**config.mk**
```make
export PLATFORM = ihp-sg13g2
export DESIGN_NAME = exc_cause_unit
export DESIGN_NICKNAME = d
export VERILOG_FILES = /design/src/rtl/exc_pkg.sv /design/src/rtl/exc_prio_enc.sv /design/src/rtl/exc_cause_unit.sv
export SDC_FILE = /design/constraint.sdc
export NUM_CORES = 1
export LEC_CHECK = 0
export BUFFER_PORTS_ARGS = -buffer_cell sg13g2_buf_2
export CAP_MARGIN = 20
export CORE_MARGIN = 20
export CORE_UTILIZATION = 29
export CTS_CLUSTER_DIAMETER = 80
export CTS_CLUSTER_SIZE = 8
export DETAILED_ROUTE_END_ITERATION = 12
export GPL_ROUTABILITY_DRIVEN = 0
export SLEW_MARGIN = 20
export SYNTH_ARGS = -nofsm -noshare
export SYNTH_HDL_FRONTEND = slang
export SYNTH_SLANG_ARGS = --single-unit
export TNS_END_PERCENT = 50
```
**constraint.sdc**
```tcl
create_clock -name clk -period 1.61 [get_ports clk]
set_clock_uncertainty 0.2 [all_clocks]
set_input_delay 0.161 -clock clk [delete_from_list [all_inputs] [get_ports clk]]
set_output_delay 0.161 -clock clk [all_outputs]
set_load 0.03 [all_outputs]
```
**src/rtl/exc_pkg.sv**
```systemverilog
// Shared definitions for the exception cause path: FSM state encoding,
// default code/vector bases and the index-width helper.
`default_nettype none

package exc_pkg;

  typedef logic [1:0] exc_state_t;

  localparam exc_state_t ST_IDLE  = 2'd0;
  localparam exc_state_t ST_HOLD  = 2'd1;
  localparam exc_state_t ST_DRAIN = 2'd2;

  localparam int unsigned EXC_BASE_CODE = 1;
  localparam int unsigned EXC_VEC_BASE  = 253;

  // A single source still needs a one-bit index.
  function automatic int idx_width(input int n);
    return (n <= 2) ? 1 : $clog2(n);
  endfunction

endpackage

`default_nettype wire

```
**src/rtl/exc_prio_enc.sv**
```systemverilog
// Combinational lowest-index-wins priority encoder.
`default_nettype none

module exc_prio_enc
  import exc_pkg::*;
#(
  parameter int N  = 3,
  parameter int IW = idx_width(N)
) (
  input  logic [N-1:0]  req,
  output logic [IW-1:0] idx,
  output logic          any
);

  always_comb begin
    idx = '0;
    for (int i = N - 1; i >= 0; i--) begin
      if (req[i]) idx = IW'(i);
    end
    any = |req;
  end

endmodule

`default_nettype wire

```
**src/rtl/exc_cause_unit.sv**
```systemverilog
// Sticky exception pending register with fixed-priority selection and a
// hold/ack handshake towards the control FSM.
`default_nettype none

module exc_cause_unit
  import exc_pkg::*;
#(
  parameter int                N_CAUSES  = 3,
  parameter int                DATA_W    = 32,
  parameter logic [DATA_W-1:0] BASE_CODE = DATA_W'(EXC_BASE_CODE),
  parameter logic [DATA_W-1:0] VEC_BASE  = DATA_W'(EXC_VEC_BASE),
  parameter int                CNT_W     = 4
) (
  input  logic                clk,
  input  logic                reset,
  input  logic [N_CAUSES-1:0] exc_req,
  input  logic [N_CAUSES-1:0] exc_mask,
  input  logic                exc_ack,
  output logic                exc_valid,
  output logic [DATA_W-1:0]   cause_code,
  output logic [DATA_W-1:0]   vec_addr,
  output logic [N_CAUSES-1:0] pending,
  output logic [CNT_W-1:0]    lost_cnt
);

  localparam int IW = idx_width(N_CAUSES);

  exc_state_t          state;
  logic [IW-1:0]       idx_r;
  logic [IW-1:0]       idx_sel;
  logic                any_pending;
  logic [N_CAUSES-1:0] set_bits;
  logic [N_CAUSES-1:0] clr;
  logic                collide;

  exc_prio_enc #(
    .N  (N_CAUSES),
    .IW (IW)
  ) u_prio (
    .req (pending),
    .idx (idx_sel),
    .any (any_pending)
  );

  assign set_bits = exc_req & ~exc_mask;
  assign clr      = (state == ST_HOLD && exc_ack) ? (N_CAUSES'(1) << idx_r) : '0;
  // A request on a bit being cleared this edge re-arms it and is not lost.
  assign collide  = |(set_bits & pending & ~clr);

  always_ff @(posedge clk) begin
    if (reset) begin
      state      <= ST_IDLE;
      idx_r      <= '0;
      pending    <= '0;
      exc_valid  <= 1'b0;
      cause_code <= '0;
      vec_addr   <= '0;
      lost_cnt   <= '0;
    end else begin
      pending <= (pending & ~clr) | set_bits;
      if (collide && lost_cnt != '1) lost_cnt <= lost_cnt + 1'b1;

      case (state)
        ST_IDLE: begin
          if (any_pending) begin
            state      <= ST_HOLD;
            idx_r      <= idx_sel;
            exc_valid  <= 1'b1;
            cause_code <= BASE_CODE + DATA_W'(idx_sel);
            vec_addr   <= VEC_BASE + DATA_W'(idx_sel);
          end
        end
        ST_HOLD: begin
          if (exc_ack) begin
            state     <= ST_DRAIN;
            exc_valid <= 1'b0;
          end
        end
        ST_DRAIN: state <= ST_IDLE;
        default:  state <= ST_IDLE;
      endcase
    end
  end

endmodule

`default_nettype wire

```
==> qor.csv <==
stage,metric,value,unit
worst_setup_path,CP Launch Type,input pin,
floorplan,Tap Count,0,
cts,Longest Clk Path Bufs,2,
power,clock power share,0.207,
synth,Syn Inst Count,137,
grt,initial antenna violation count,0,
cts,PostCTS Resize Cnt,0,
sta,fmax,673.5,MHz
drt,Metal4 routed WL,36,µm
drt,First-pass DRT Iterations,4,
finish,most frequent cells in the layout,"54 x tielo, 26 x buf_2, 15 x dfrbpq_1, 15 x tiehi, 8 x inv_1",
worst_setup_path,Critical Path Fanout Max,4,
cts,CTS Buf Count,5,
cts,CTS tree,done,
place,Port Buf Inserts,26,
synth,Yosys cell types,23,
outcome,status,completed,
sta,Finish-stage setup viols,0,
worst_setup_path,crit-path leading delay family,buffers and inverters,
power,sequential share of power,0.569,
worst_setup_path,Worst path max stage delay,0.36,ns
grt,total track usage,0.04222,
finish,"commonest non-fill, non-tap cell in the layout",tielo,
power,Leak Pwr,215.1,nW
power,peak supply drop,3.161,mV
synth,post-synthesis cell area,0.001740,mm²
sta,"Slew Viols, Final",0,
sta,slew margin rel.,0.8958,
finish,Final Non-Filler Cells,181,
drt,drt via density,4.149,
worst_setup_path,Crit-path slowest cell,dlygate4sd3_1,
grt,largest net degree at the start of global routing,8,
cts,clk root buf,buf_4,
power,Sw Share,0.2730,
floorplan,initial core utilization,0.3135,
floorplan,core area,0.005550,mm²
finish,# fillers,368,
finish,Area growth syn-to-layout,25.65,%
grt,global-route wire length before repair,6.026,mm
power,Switch Pwr,264.9,µW
worst_setup_path,Critical Path RT,1.45,ns
floorplan,I/O pin count,81,
place,Placed Cells,170,
synth,yosys warns,1,
cts,Clock Pin Slew Worst Setup and Hold Paths,0.04,ns
grt,gr ovfl total,0,
synth,post-synthesis mux area share,0,
floorplan,die area,0.01380,mm²
worst_setup_path,Critical path buffers and inverters,2,
power,Int Power,705.2,µW
synth,syn_area_per_cell,12.70,µm²
finish,Layout Nets,191,
drt,DR DRC count,0,
synth,compound-gate portion of the synthesized area,0.1324,
finish,ratio of cells with drive above 1 in the final layout,0.1878,
place,DP HPWL,3.430,mm
power,Comb power frac,0.224,
grt,via count of the first global-routing pass,810,
drt,routed vias,751,
worst_setup_path,Setup CP Type,in -> reg,
synth,largest family of logic cells by synthesized area,buffers and inverters,
floorplan,Die W,117.5,µm
sta,setup tns final,0,ns
synth,simple-gate share of the synthesized area,0.1523,
synth,sequential fraction of the synthesis area,0.4223,
worst_setup_path,endpoint class of the critical path,flop,
floorplan,row count,19,
synth,xor/xnor share of the synthesized area,0,
drt,ANT nets after route,0,
run,maximum capacitance violations,0,
drt,Routed Metal2 length,2.394,mm
worst_hold_path,Min-Delay Path Class,in -> reg,
floorplan,Die Ht,117.5,µm
drt,Initial DRC Count,47,
sta,WHS,0.01404,ns
cts,clk sinks,15,
sta,RSZ-0062 raised after global routing,false,
sta,Fin. Hold Viols,0,
finish,antenna cells,0,
sta,Slew @ Worst Pin,0.2612,ns
worst_setup_path,worst-path cell chain,dlygate4sd3_1 > buf_2 > nor2b_1 > nand3_1 > a22oi_1 > nand2_2 > a221oi_1,
drt,DR WL/cell,22.34,µm
sta,max-fanout violation count,0,
sta,Final Critical Period,1.485,ns
drt,Metal3 wire len,1.613,mm
power,Cell Pwr Density,443.8,mW/mm²
cts,htree depth,2,
cts,worst skew pair latency,0.18,ns
worst_setup_path,Arrival @ worst endpoint,1.32,ns
synth,#FFs+latches synth,15,
sta,final period utilization,0.9223,
drt,detailed-route wire length,4.044,mm
## power groups by stage
stage / Sequential, mW / Combinational (mW) / Clock (mW)
global route: 0.556 / 0.237 / 0.225
detailed placement: 0.558 / 0.202 / 0
CTS: 0.553 / 0.210 / 0.206
finish: 0.552 / 0.217 / 0.201
floorplan: 0.573 / 0.170 / 0
global placement: 0.557 / 0.202 / 0
## what timing repair did
item,CTS,global route
hold endpoints to repair,7,0
setup buffers,0,0
hold buffers,5,0
## state kept, by name, indices dropped and copies added, names as in the netlist
| signal | cells |
|---|---|
| cause_code | 2 |
| exc_valid | 1 |
| idx_r | 2 |
| lost_cnt | 4 |
| pending | 3 |
| state | 2 |
| vec_addr | 1 |
## final cells by class
class,count,area (µm²),share of cell area
repair buffers,33,332.0,0.1519
inverters,8,45.36,0.02075
clock inverters,1,5.443,0.002490
tie cells,69,500.8,0.2290
flip-flops and latches,15,734.8,0.3361
clock buffers,5,72.58,0.03320
multi-input cells,50,495.3,0.2266
## routing by layer
metal   vias up  share of wire  global-route usage
Metal1      419              -                   -
Metal4        0         0.0089                   0
Metal2      324           0.59              0.1168
Metal3        8           0.40             0.05954
Metal5        -              0                   0
## worst paths after layout
kind / slack, ns / cells past startpoint / endpoint / start
worst max-delay path: 0.13 / 7 / lost_cnt[2]$_SDFFE_PP0P_ / exc_ack
worst min-delay path: 0.01 / 4 / pending[0]$_SDFF_PP0_ / exc_mask[0]
worst max register to register: 0.30 / 5 / lost_cnt[2]$_SDFFE_PP0P_ / state[0]$_SDFFE_PP0P_
worst min register to register: 0.10 / 2 / exc_valid$_SDFFE_PP0P_ / exc_valid$_SDFFE_PP0P_
## kinds of logic (layout without fill, tap and decap cells)
logic type	count (synthesis)	count (layout)
and+or+nand+nor	30	30
AOI/OAI and AO/OA	20	20
buffers and inverters	70	47
other	2	69
DFF	15	15
## cells in the mapped netlist, drive strengths merged
master / count / share of area
a22oi: 3 / 0.019
o21ai: 2 / 0.010
and2: 3 / 0.016
nand2: 5 / 0.023
tiehi: 1 / 0.0042
nand3: 4 / 0.021
nor2: 6 / 0.025
tielo: 1 / 0.0042
nor2b: 6 / 0.033
dfrbpq: 15 / 0.42
and3: 1 / 0.0073
a21o: 3 / 0.022
nand2b: 1 / 0.0052
nand4: 1 / 0.0063
buf: 62 / 0.26
or2: 1 / 0.0052
a21oi: 6 / 0.031
a221oi: 6 / 0.050
nor3: 2 / 0.010
inv: 8 / 0.026
## worst reg2reg max path, stage delays in order (launching register included)
cell and delay [ns]:
dfrbpq_1 0.18, nor2b_2 0.14, nand4_1 0.17, a22oi_1 0.21, nand2_2 0.12, a221oi_1 0.15
## through the flow
stage / worst slack (ns) / cell area [µm²] / total power [mW] / utilization
floorplan: 0.4228 / 2226 / 0.7426 / -
detailed placement: 0.3188 / 2027 / 0.7603 / 0.3652
CTS: 0.1470 / 2186 / 0.9686 / 0.3939
finish: 0.1252 / 2186 / 0.9703 / 0.3939
global placement: 0.3189 / 2027 / 0.7599 / 0.3652
global route: 0.05409 / 2186 / 1.018 / 0.3939
Power figures use the tool's default switching activity.
